===== src/rtl/axi_aw_arb3.sv =====
// Three-port AXI write-address arbiter with fixed, round-robin and weighted modes.
// One registered output slot; m_awid carries the source port index in its top two bits.
module axi_aw_arb3 #(
  parameter int unsigned ADDR_W = 32,
  parameter int unsigned ID_W   = 4,
  parameter int unsigned LEN_W  = 8
) (
  input  logic                aclk,
  input  logic                areset,
  input  logic                arb_en,
  input  logic [1:0]          arb_mode,
  input  logic [15:0]         weight_setting0,
  input  logic [15:0]         weight_setting1,
  input  logic [15:0]         weight_setting2,
  input  logic                s0_awvalid,
  output logic                s0_awready,
  input  logic [ADDR_W-1:0]   s0_awaddr,
  input  logic [ID_W-1:0]     s0_awid,
  input  logic [LEN_W-1:0]    s0_awlen,
  input  logic                s1_awvalid,
  output logic                s1_awready,
  input  logic [ADDR_W-1:0]   s1_awaddr,
  input  logic [ID_W-1:0]     s1_awid,
  input  logic [LEN_W-1:0]    s1_awlen,
  input  logic                s2_awvalid,
  output logic                s2_awready,
  input  logic [ADDR_W-1:0]   s2_awaddr,
  input  logic [ID_W-1:0]     s2_awid,
  input  logic [LEN_W-1:0]    s2_awlen,
  output logic                m_awvalid,
  input  logic                m_awready,
  output logic [ADDR_W-1:0]   m_awaddr,
  output logic [ID_W+1:0]     m_awid,
  output logic [LEN_W-1:0]    m_awlen
);
  localparam int unsigned CNT_W = 17;
  localparam int unsigned MID_W = ID_W + 2;
  localparam logic [CNT_W-1:0] CNT_MAX = '1;
  localparam logic [1:0] LAST_RST = 2'd2;

  logic [1:0]        last_q, last_d;
  logic [CNT_W-1:0]  cnt_q, cnt_d;
  logic              m_awvalid_q, m_awvalid_d;
  logic [ADDR_W-1:0] m_awaddr_q, m_awaddr_d;
  logic [MID_W-1:0]  m_awid_q, m_awid_d;
  logic [LEN_W-1:0]  m_awlen_q, m_awlen_d;

  logic [2:0]  valid, rr_grant, grant, ready, last_oh;
  logic [15:0] last_weight;
  logic        last_valid, quota_ok, slot_free;
  logic [1:0]  acc_port;

  assign valid     = {s2_awvalid, s1_awvalid, s0_awvalid};
  assign slot_free = ~m_awvalid_q | m_awready;

  // Rotation order after the last accepted port, plus that port's quota view.
  always_comb begin
    rr_grant    = 3'b000;
    last_oh     = 3'b100;
    last_weight = weight_setting2;
    case (last_q)
      2'd0: begin
        last_oh     = 3'b001;
        last_weight = weight_setting0;
        if (valid[1])      rr_grant = 3'b010;
        else if (valid[2]) rr_grant = 3'b100;
        else if (valid[0]) rr_grant = 3'b001;
      end
      2'd1: begin
        last_oh     = 3'b010;
        last_weight = weight_setting1;
        if (valid[2])      rr_grant = 3'b100;
        else if (valid[0]) rr_grant = 3'b001;
        else if (valid[1]) rr_grant = 3'b010;
      end
      default: begin
        if (valid[0])      rr_grant = 3'b001;
        else if (valid[1]) rr_grant = 3'b010;
        else if (valid[2]) rr_grant = 3'b100;
      end
    endcase
  end

  // cnt==0 means nothing accepted since reset, so the quota never holds a port then.
  assign last_valid = |(valid & last_oh);
  assign quota_ok   = (cnt_q != '0) && (cnt_q <= {1'b0, last_weight});

  always_comb begin
    grant = 3'b000;
    if (!arb_en) begin
      grant = {2'b00, valid[0]};
    end else begin
      case (arb_mode)
        2'd0: begin
          if (valid[0])      grant = 3'b001;
          else if (valid[1]) grant = 3'b010;
          else if (valid[2]) grant = 3'b100;
        end
        2'd2:    grant = (last_valid && quota_ok) ? last_oh : rr_grant;
        default: grant = rr_grant;
      endcase
    end
  end

  assign ready      = (slot_free && !areset) ? grant : 3'b000;
  assign s0_awready = ready[0];
  assign s1_awready = ready[1];
  assign s2_awready = ready[2];

  // Slot load/drain and last/cnt bookkeeping.
  always_comb begin
    last_d      = last_q;
    cnt_d       = cnt_q;
    m_awvalid_d = m_awvalid_q;
    m_awaddr_d  = m_awaddr_q;
    m_awid_d    = m_awid_q;
    m_awlen_d   = m_awlen_q;
    acc_port    = 2'd0;
    if (m_awready) m_awvalid_d = 1'b0;
    if (|ready) begin
      m_awvalid_d = 1'b1;
      case (ready)
        3'b010: begin
          acc_port   = 2'd1;
          m_awaddr_d = s1_awaddr;
          m_awid_d   = {2'd1, s1_awid};
          m_awlen_d  = s1_awlen;
        end
        3'b100: begin
          acc_port   = 2'd2;
          m_awaddr_d = s2_awaddr;
          m_awid_d   = {2'd2, s2_awid};
          m_awlen_d  = s2_awlen;
        end
        default: begin
          acc_port   = 2'd0;
          m_awaddr_d = s0_awaddr;
          m_awid_d   = {2'd0, s0_awid};
          m_awlen_d  = s0_awlen;
        end
      endcase
      if (acc_port == last_q) begin
        cnt_d = (cnt_q == CNT_MAX) ? cnt_q : cnt_q + CNT_W'(1);
      end else begin
        last_d = acc_port;
        cnt_d  = CNT_W'(1);
      end
    end
  end

  always_ff @(posedge aclk) begin
    if (areset) begin
      last_q      <= LAST_RST;
      cnt_q       <= '0;
      m_awvalid_q <= 1'b0;
      m_awaddr_q  <= '0;
      m_awid_q    <= '0;
      m_awlen_q   <= '0;
    end else begin
      last_q      <= last_d;
      cnt_q       <= cnt_d;
      m_awvalid_q <= m_awvalid_d;
      m_awaddr_q  <= m_awaddr_d;
      m_awid_q    <= m_awid_d;
      m_awlen_q   <= m_awlen_d;
    end
  end

  assign m_awvalid = m_awvalid_q;
  assign m_awaddr  = m_awaddr_q;
  assign m_awid    = m_awid_q;
  assign m_awlen   = m_awlen_q;
endmodule


===== config.mk =====
export PLATFORM = asap7
export DESIGN_NAME = axi_aw_arb3
export DESIGN_NICKNAME = d
export VERILOG_FILES = /design/src/rtl/axi_aw_arb3.sv
export SDC_FILE = /design/constraint.sdc
export NUM_CORES = 1
export LEC_CHECK = 0
export ABC_AREA = 0
export BUFFER_PORTS_ARGS = -buffer_cell BUFx2_ASAP7_75t_R
export CORE_MARGIN = 0.75
export CORE_UTILIZATION = 30
export CORNER = WC
export CTS_CLUSTER_DIAMETER = 30
export CTS_CLUSTER_SIZE = 14
export DETAILED_ROUTE_END_ITERATION = 10
export PLACE_DENSITY = 0.63
export SYNTH_ARGS = -nofsm -noshare
export SYNTH_HDL_FRONTEND = slang
export SYNTH_SLANG_ARGS = --single-unit

===== constraint.sdc =====
# times in ps, capacitances in fF
create_clock -name aclk -period 1335 [get_ports aclk]
set_input_delay 200.25 -clock aclk [delete_from_list [all_inputs] [get_ports aclk]]
set_output_delay 200.25 -clock aclk [all_outputs]
set_load 5 [all_outputs]

== Yosys cells after proc, flatten, opt, wreduce, memory -nomap -nowiden ==
Index checks and enable logic that the tools add are counted.

* Bits in registers: 66
* Bits of input ports: 189
* Output and inout bits: 50
* Logic and storage cells: 56

* Add/subtract/negate cells: 1
* $lt $le $gt $ge: 1
* Eq/ne operators: 7
* Multiplexer cells: 25
* Bitwise logic cells: 4
* Reduce and logical (&&, ||, !) cells: 12

{| class="wikitable"
|+ Operator list
! kind !! count
|-
| case mux 32 bit (2 select lines) || 1
|-
| two-way mux 17 bit || 2
|-
| case mux 16 bit (2 select lines) || 1
|-
| two-way mux 3 bit || 9
|-
| case mux 3 bit (2 select lines) || 3
|-
| adder 17 x 1 -> 17 bit, second input constant || 1
|-
| equality test 17 bit, second input constant || 1
|-
| <= comparator 17 x 16 -> 1 bit || 1
|-
| nonzero test 17 bit || 1
|-
| case mux 8 bit (2 select lines) || 1
|-
| case mux 6 bit (2 select lines) || 1
|-
| two-way mux 2 bit || 3
|-
| OR reduction 3 bit || 2
|-
| zero test 2 bit || 2
|-
| case mux 2 bit (2 select lines) || 1
|-
| AND reduction 2 bit || 2
|-
| bitwise AND 3 bit || 1
|-
| equality test 3 x 2 -> 1 bit, second input constant || 1
|-
| equality test 3 bit, second input constant || 1
|-
| logical AND 1 bit || 3
|-
| two-way mux 1 bit || 3
|-
| equality test 2 x 1 -> 1 bit, second input constant || 1
|-
| equality test 2 bit || 1
|-
| equality test 2 bit, second input constant || 1
|-
| 5 further kinds || 6
|}

== Depth between registers and ports, before layout ==
Gate-level depths: netlist (run 1).

* Depth after elaboration: 15
* Gate-level depth with buffers: 18
* Depth with buffers taken out: 12

== Worst setup path after synthesis (run 1) ==
No wires, ideal clock.

* Path type: in2out
* Start point: input port weight_setting0[7]
* End point: output port s0_awready
* Data arrival time: 785.5 ps
* Required time: 1134.8 ps
* Slack: 349.3 ps
* Cell stages on the path: 13
* Buffers on the path: 2
* Path through: AND2x2 -> AO21x1 -> OR3x1 -> OA211x2 -> AO221x1 -> AO211x2 -> OA211x2 -> BUFx3 -> OR3x1 -> NAND3x1 -> NAND2x1 -> BUFx2 -> INVx1

* Cells in the longest elaborated chain, start to end: 8

{| class="wikitable"
|+ RTL lines
! item !! line !! RTL
|-
| from (decl) || 12 || <nowiki>input logic [15:0] weight_setting0,</nowiki>
|-
| case mux 16 bit (2 select lines) || 61 || <nowiki>case (last_q)</nowiki>
|-
| <= comparator 17 x 16 -> 1 bit || 86 || <nowiki>assign quota_ok = (cnt_q != '0) && (cnt_q <= {1'b0, last_weight});</nowiki>
|-
| logical AND 1 bit || 86 ||
|-
| logical AND 1 bit || 99 || <nowiki>2'd2: grant = (last_valid && quota_ok) ? last_oh : rr_grant;</nowiki>
|-
| two-way mux 3 bit || 99 ||
|-
| case mux 3 bit (2 select lines) || 93 || <nowiki>case (arb_mode)</nowiki>
|-
| two-way mux 3 bit || 90 || <nowiki>if (!arb_en) begin</nowiki>
|-
| two-way mux 3 bit || 105 || <nowiki>assign ready = (slot_free && !areset) ? grant : 3'b000;</nowiki>
|-
| to (decl) || 16 || <nowiki>output logic s0_awready,</nowiki>
|}

Every way passes these cells.

== Worst setup path in the final report (run 1) ==
* Start point: register last_q[0]
* End point: output port s2_awready

* Cells in the longest elaborated chain, start to end: 9
* Elaborated cells between the ends (all ways): 14
* Classes of those cells: order compare (1); eq/ne (1); mux (7); bitwise (1); reduce/logical (4)

{| class="wikitable"
|+ RTL lines
! item !! line !! RTL
|-
| from (decl) || 41 || <nowiki>logic [1:0] last_q, last_d;</nowiki>
|-
| from (signal assigned) || 160 || <nowiki>last_q <= last_d;</nowiki>
|-
| equality test 2 x 1 -> 1 bit or zero test 2 bit (tied branches) || 61 ||
|-
| case mux 16 bit (2 select lines) or case mux 3 bit (2 select lines) (tied branches) || 61 ||
|-
| <= comparator 17 x 16 -> 1 bit or bitwise AND 3 bit (tied branches) || 86, 85 ||
|-
| logical AND 1 bit or OR reduction 3 bit (tied branches) || 86, 85 ||
|-
| logical AND 1 bit || 99 ||
|-
| two-way mux 3 bit || 99 ||
|-
| case mux 3 bit (2 select lines) (*) || 93 ||
|-
| two-way mux 3 bit (*) || 90 ||
|-
| two-way mux 3 bit (*) || 105 ||
|-
| to (decl) || 26 || <nowiki>output logic s2_awready,</nowiki>
|}

Mark *: on every way between the ends. The rest lies on a longest branch, timed or not.

==> flow_metrics.py, run 1 <==
metrics = {
    "run_status": {
        "outcome": "finished clean",
    },
    "global_route": {
        "grt_first_pass_wirelength_um": 3220,
        "grt_use_total_pct": 7.60,
        "grt_max_degree": 51,
        "grt_pass1_vias": 6560,
        "grt-ovfl-total": 0,
    },
    "setup_path": {
        "cp_max_fo": 50,
        "cp-end-kind": "output port",
        "path_cells": "BUFx2 -> INVx1 -> AO21x1 -> OR3x1 -> OA211x2 -> AO221x1 -> AO211x2 -> OA211x2 -> OA21x2 -> AO221x2 -> BUFx2",
        "worstSetupPathType": "reg2out",
        "slowest_stage": "AO221x2",
        "crit_buf_inv": 3,
        "crit_arrival_ps": 975,
        "cp_top_family": "compound AO/OA/AOI/OAI gates",
        "crit_start": "last_q[0]$_SDFFE_PP0P_",
        "crit_required_ps": 1135,
        "regToRegStartpoint": "last_q[0]$_SDFFE_PP0P_",
        "start_kind": "flip-flop",
        "max_stage_delay_ps": 128,
    },
    "power": {
        "power_frac_comb_pct": 41.4,
        "p_seq_share_pct": 38.0,
        "finalPower_uw": 150,
        "switching_share_pct": 35.4,
        "switchingPower_uw": 53.2,
        "p_leak_nw": 1210,
        "p_per_area_mw_per_mm2": 1540,
        "p_clk_share_pct": 20.6,
        "intPower_uw": 95.9,
        "ir_worst_vdd_mv": 0.669,
    },
    "clock_tree": {
        "ctsRootBufferMaster": "BUFx4",
        "ctsResizeCount": 0,
        "cts_buffer_depth": 2,
        "clkLatencyLatePin_ps": 94,
        "cts_max_level": 3,
        "path_clk_slew_ps": 38,
        "cts_tree": "done",
        "postCtsSetupBuffers": 0,
        "cts_made_buffers": 9,
        "clock-sinks": 66,
        "hold_buffers": 0,
    },
    "sta": {
        "period_minus_slack_ps": 1175,
        "setup_viol": 0,
        "slew_violations": 0,
        "max_freq_ghz": 0.851,
        "hold_viol": 0,
        "rsz0062_at_grt": "false",
        "tightestPinTransition_ps": 247,
        "timing.slew.headroom_pct": 22.7,
        "post-route-period-util_pct": 88.0,
        "finClkSkew_ps": 7.71,
        "setup_slack_ps": 160,
        "fin_tns_setup_ps": 0,
    },
    "synth": {
        "ys_ff_latch": 66,
        "yosys_warnings": 1,
        "synthesis.nets": 919,
        "ys_seq_area_share_pct": 23.3,
        "syn_inst": 730,
        "syn_area_um2": 82.7,
        "postSynthAreaPerCell_um2": 0.113,
        "synth.distinct_cells": 36,
    },
    "layout": {
        "layout_common_cells": "BUFx2, INVx1, OA21x2",
        "nets": 1076,
        "final_layout_size_suffix_gt1_share_pct": 54.3,
        "final_area_um2": 97.6,
        "num_antenna_cells": 0,
        "final_common_cell": "BUFx2",
        "fillers": 1343,
        "syn2layout_area_growth_pct": 18.1,
    },
    "route": {
        "vias": 7065,
        "drc_errors": 0,
        "drtAntennaViolNets": 0,
        "drtIter0Drc": 130,
        "wire_per_inst_um": 2.09,
        "via_per_inst": 6.97,
        "dr.pass1.iters": 4,
        "postRouteWirelength_um": 2120,
    },
    "place": {
        "placed_cell_area_um2": 96.1,
        "io_buffers": 238,
        "place_ws_ps": 237,
        "dp_hpwl_um": 1600,
        "finalWeightedCongestion": 0.567,
    },
    "floorplan": {
        "die_x_um": 18.1,
        "die_h_um": 18.1,
        "initial_core_util_pct": 30.3,
        "dieArea_um2": 328,
        "io_pins": 239,
        "row_count": 61,
        "core_um2": 273,
    },
    "worst_hold_path": {
        "hold_class": "reg2reg",
        "worstHoldStart": "m_awvalid$_SDFFE_PP0P_",
    },
    "flow_run": {
        "cap_viol_max_count": 0,
    },
}
==> sequential cells by signal, summed over array words and instances, names as in the netlist <==
register and count:
cnt_q 17, m_awlen 8, m_awvalid 1, last_q 2, m_awid 6, m_awaddr 32
==> per-layer routing <==
| metal | wire [µm] | vias to the layer above | global-route usage [%] |
|---|---|---|---|
| M7 | 0 | - | 0 |
| M5 | 93 | 0 | 2.56 |
| M3 | 901 | 491 | 13.9 |
| M6 | 0 | 0 | 0 |
| M2 | 860 | 3625 | 18.3 |
| M1 | - | 2838 | - |
| M4 | 259 | 111 | 2.74 |
==> cell type report <==
cell class,instances,area [µm²],share of cell area (%)
repair buffers,245,17.9,18.3
well taps,122,3.56,3.64
multi-input cells,470,51.2,52.5
clock buffers,10,1.04,1.06
flip-flops and latches,66,19.3,19.7
inverters,95,4.17,4.27
clock inverters,6,0.496,0.508
==> power groups by stage <==
stage	combinational, mW	sequential [mW]	clock (mW)
6_report	0.0623	0.0571	0.0310
5_1_grt	0.0655	0.0574	0.0335
4_1_cts	0.0626	0.0571	0.0319
3_5_place_dp	0.0624	0.0590	0
3_3_place_gp	0.0623	0.0590	0
2_1_floorplan	0.0534	0.0580	0
==> synth_stat cells, drive strengths merged <==
library cell  instances  area [µm²]
NOR2                 20        1.75
OR2                  14        1.22
OA221                 1       0.233
NOR3                  3       0.481
DFFHQN               66        19.2
AOI211                4       0.700
AO21                 24        2.10
AOI22                 1       0.146
AO211                 3       0.700
NAND2                59        5.16
AND2                 28        2.45
AO221                 4       0.583
AND3                 15        1.31
AO32                  1       0.117
XNOR2                11        1.76
AND4                 16        1.63
AOI21                 3       0.350
OR5                   1       0.117
AND5                  4       0.467
OA21                 77        7.86
INV                  95        4.16
BUF                  99        8.11
AO22                 46        6.04
OA22                  3       0.437
OAI21                14        1.63
OR4                   7       0.714
AOI221                3       0.612
NAND3                 1       0.160
OA211                73        8.51
OA31                  5        1.09
OR3                  24        2.10
AO31                  1       0.233
MAJ                   4       0.525
==> worst paths after layout <==
check                           endpoint  cells after the start  slack [ps]
setup / recovery              s2_awready                     11         160
hold / removal    m_awvalid$_SDFFE_PP0P_                      2         120
setup reg to reg   cnt_q[4]$_SDFFE_PP0P_                     14         244
hold reg to reg   m_awvalid$_SDFFE_PP0P_                      2         120
==> worst register-to-register path: cells and delay by family, from the launching register on <==
| kind | cells | stage delay, ps |
|---|---|---|
| DFF | 1 | 79 |
| buffers and inverters | 3 | 313 |
| and+or+nand+nor | 2 | 128 |
| AOI/OAI and AO/OA | 9 | 551 |
==> logic make-up after synthesis <==
logic type / synth area share (%)
DFF: 23.3
and+or+nand+nor: 21.2
xor gates and xnor gates: 2.13
adders and majority gates: 0.635
buffers and inverters: 14.8
AOI/OAI and AO/OA: 37.9
==> through the flow <==
step,hold slack [ps],std cells,utilization [%]
finish,120,1014,35.8
global route,126,1014,35.8
CTS,122,1014,35.8
detailed placement,122,998,35.2
global placement,120,998,35.2
floorplan,114,730,-
Note: power is estimated with default switching activity, not from simulation.
==> inputs of run 2 (changes only) <==
- CORE_ASPECT_RATIO: default -> 1.2
==> run 2 against run 1 <==
Against the previous run: first-iteration DRC count shrank 23%; global-route usage shrank 0.077 points; wire length shrank 1.6%; register-to-register slack gained 40 ps; cell area grew 1.2%; largest cell class unchanged.
==> flow_metrics.py, run 2 (synthesis results as in run 1) <==
metrics = {
    "run_status": {
        "outcome": "finished clean",
    },
    "route": {
        "dr.pass1.iters": 4,
        "drtAntennaViolNets": 0,
        "via_per_inst": 6.80,
        "postRouteWirelength_um": 2080,
        "wl_m3_um": 996,
        "vias": 6981,
        "routed-wl-m4_um": 166,
        "drtIter0Drc": 100,
        "wire_per_inst_um": 2.03,
        "wl_m2_um": 793,
        "drc_errors": 0,
    },
    "clock_tree": {
        "hold_buffers": 0,
        "cts_buffer_depth": 2,
        "path_clk_slew_ps": 37,
        "ctsRootBufferMaster": "BUFx4",
        "cts_made_buffers": 9,
        "cts_max_level": 3,
        "cts_tree": "done",
        "postCtsSetupBuffers": 0,
        "clkLatencyLatePin_ps": 93,
        "clock-sinks": 66,
        "ctsResizeCount": 0,
    },
    "place": {
        "placed_cell_area_um2": 96.5,
        "io_buffers": 238,
        "finalWeightedCongestion": 0.538,
        "place_inst": 1011,
        "dp_hpwl_um": 1600,
    },
    "layout": {
        "syn2layout_area_growth_pct": 19.4,
        "fillers": 1445,
        "largest_register_ffs": 32,
        "num_antenna_cells": 0,
        "layout_common_cells": "BUFx2, INVx1, OA21x2",
        "final_common_cell": "BUFx2",
        "nets": 1077,
        "final_area_um2": 98.8,
        "final_cells": 1027,
        "final_layout_size_suffix_gt1_share_pct": 54.3,
    },
    "sta": {
        "post-route-period-util_pct": 84.8,
        "hold_viol": 0,
        "timing.slew.headroom_pct": 24.4,
        "tightestPinTransition_ps": 242,
        "holdWs_ps": 119,
        "fin_tns_setup_ps": 0,
        "rsz0062_at_grt": "false",
        "slew_violations": 0,
        "setup_viol": 0,
        "finClkSkew_ps": 8.14,
        "max_freq_ghz": 0.884,
        "period_minus_slack_ps": 1131,
    },
    "floorplan": {
        "die_h_um": 19.7,
        "row_count": 67,
        "io_pins": 239,
        "dieArea_um2": 328,
        "initial_core_util_pct": 30.2,
        "die_x_um": 16.7,
        "core_um2": 274,
    },
    "setup_path": {
        "crit_arrival_ps": 931,
        "cp_max_fo": 50,
        "cp-end-kind": "output port",
        "worstSetupPathType": "reg2out",
        "crit_required_ps": 1135,
        "start_kind": "flip-flop",
    },
    "power": {
        "p_per_area_mw_per_mm2": 1630,
        "ir_worst_vdd_mv": 0.725,
        "finalPower_uw": 161,
        "p_leak_nw": 1230,
    },
    "flow_run": {
        "cap_viol_max_count": 0,
    },
    "global_route": {
        "grt_use_total_pct": 7.53,
        "grt_max_degree": 51,
        "grt-ovfl-total": 0,
        "grt_first_pass_wirelength_um": 3200,
        "grt_pass1_vias": 6756,
    },
    "worst_hold_path": {
        "hold_class": "reg2reg",
    },
}
[run 2: cell count changes in the layout (fill, tap and decap cells not counted), sizes merged]
cell  previous run  this run
BUF            255       261
INV            101        96
[run 2: layer usage]
| layer | track usage (%) | share of wire (%) | vias up |
|---|---|---|---|
| M5 | 3.12 | 6.1 | 0 |
| M2 | 16.0 | 38 | 3625 |
| M7 | 0 | 0 | - |
| M6 | 0 | 0 | 0 |
| M3 | 15.5 | 48 | 394 |
| M4 | 1.90 | 8.0 | 122 |
| M1 | - | - | 2840 |
[run 2: worst paths after layout]
check / start / to / slack (ps) / cells past startpoint
max: last_q[1]$_SDFFE_PP1P_ / s2_awready / 204 / 10
min: m_awvalid$_SDFFE_PP0P_ / m_awvalid$_SDFFE_PP0P_ / 119 / 2
max reg2reg: last_q[1]$_SDFFE_PP1P_ / cnt_q[6]$_SDFFE_PP0P_ / 284 / 13
min reg2reg: m_awvalid$_SDFFE_PP0P_ / m_awvalid$_SDFFE_PP0P_ / 119 / 2
[run 2: worst max-delay path, cell delays in order, from the launching register on]
cell	delay [ps]
DFFHQNx2	145
INVx1	104
AO211x2	77
AO21x1	42
OA211x2	42
AO221x1	50
AND4x1	62
OA211x2	62
OA21x2	38
AO221x2	122
BUFx2	84
[run 2: through the flow]
stage / setup WS (ps) / util (%)
after floorplan: 349 / -
after global placement: 283 / 35.3
after detailed placement: 276 / 35.3
after CTS: 198 / 36.1
after global routing: 159 / 36.1
final: 204 / 36.1
[run 2: power breakdown]
group | switching (mW) | leakage [nW] | internal [mW]
combinational | 0.0309 | 1010 | 0.0304
sequential | 0.00354 | 179 | 0.0532
clock | 0.0172 | 42.1 | 0.0247
[run 2: final cells by class]
cell class	instances	area (µm²)	area share, %
Clock buffer	15	2.16	2.18
Inverter	95	4.17	4.22
Tap cell	134	3.91	3.96
Sequential cell	66	19.3	19.5
Multi-Input combinational cell	470	51.2	51.9
Clock inverter	1	0.102	0.103
Timing Repair Buffer	246	18.0	18.2
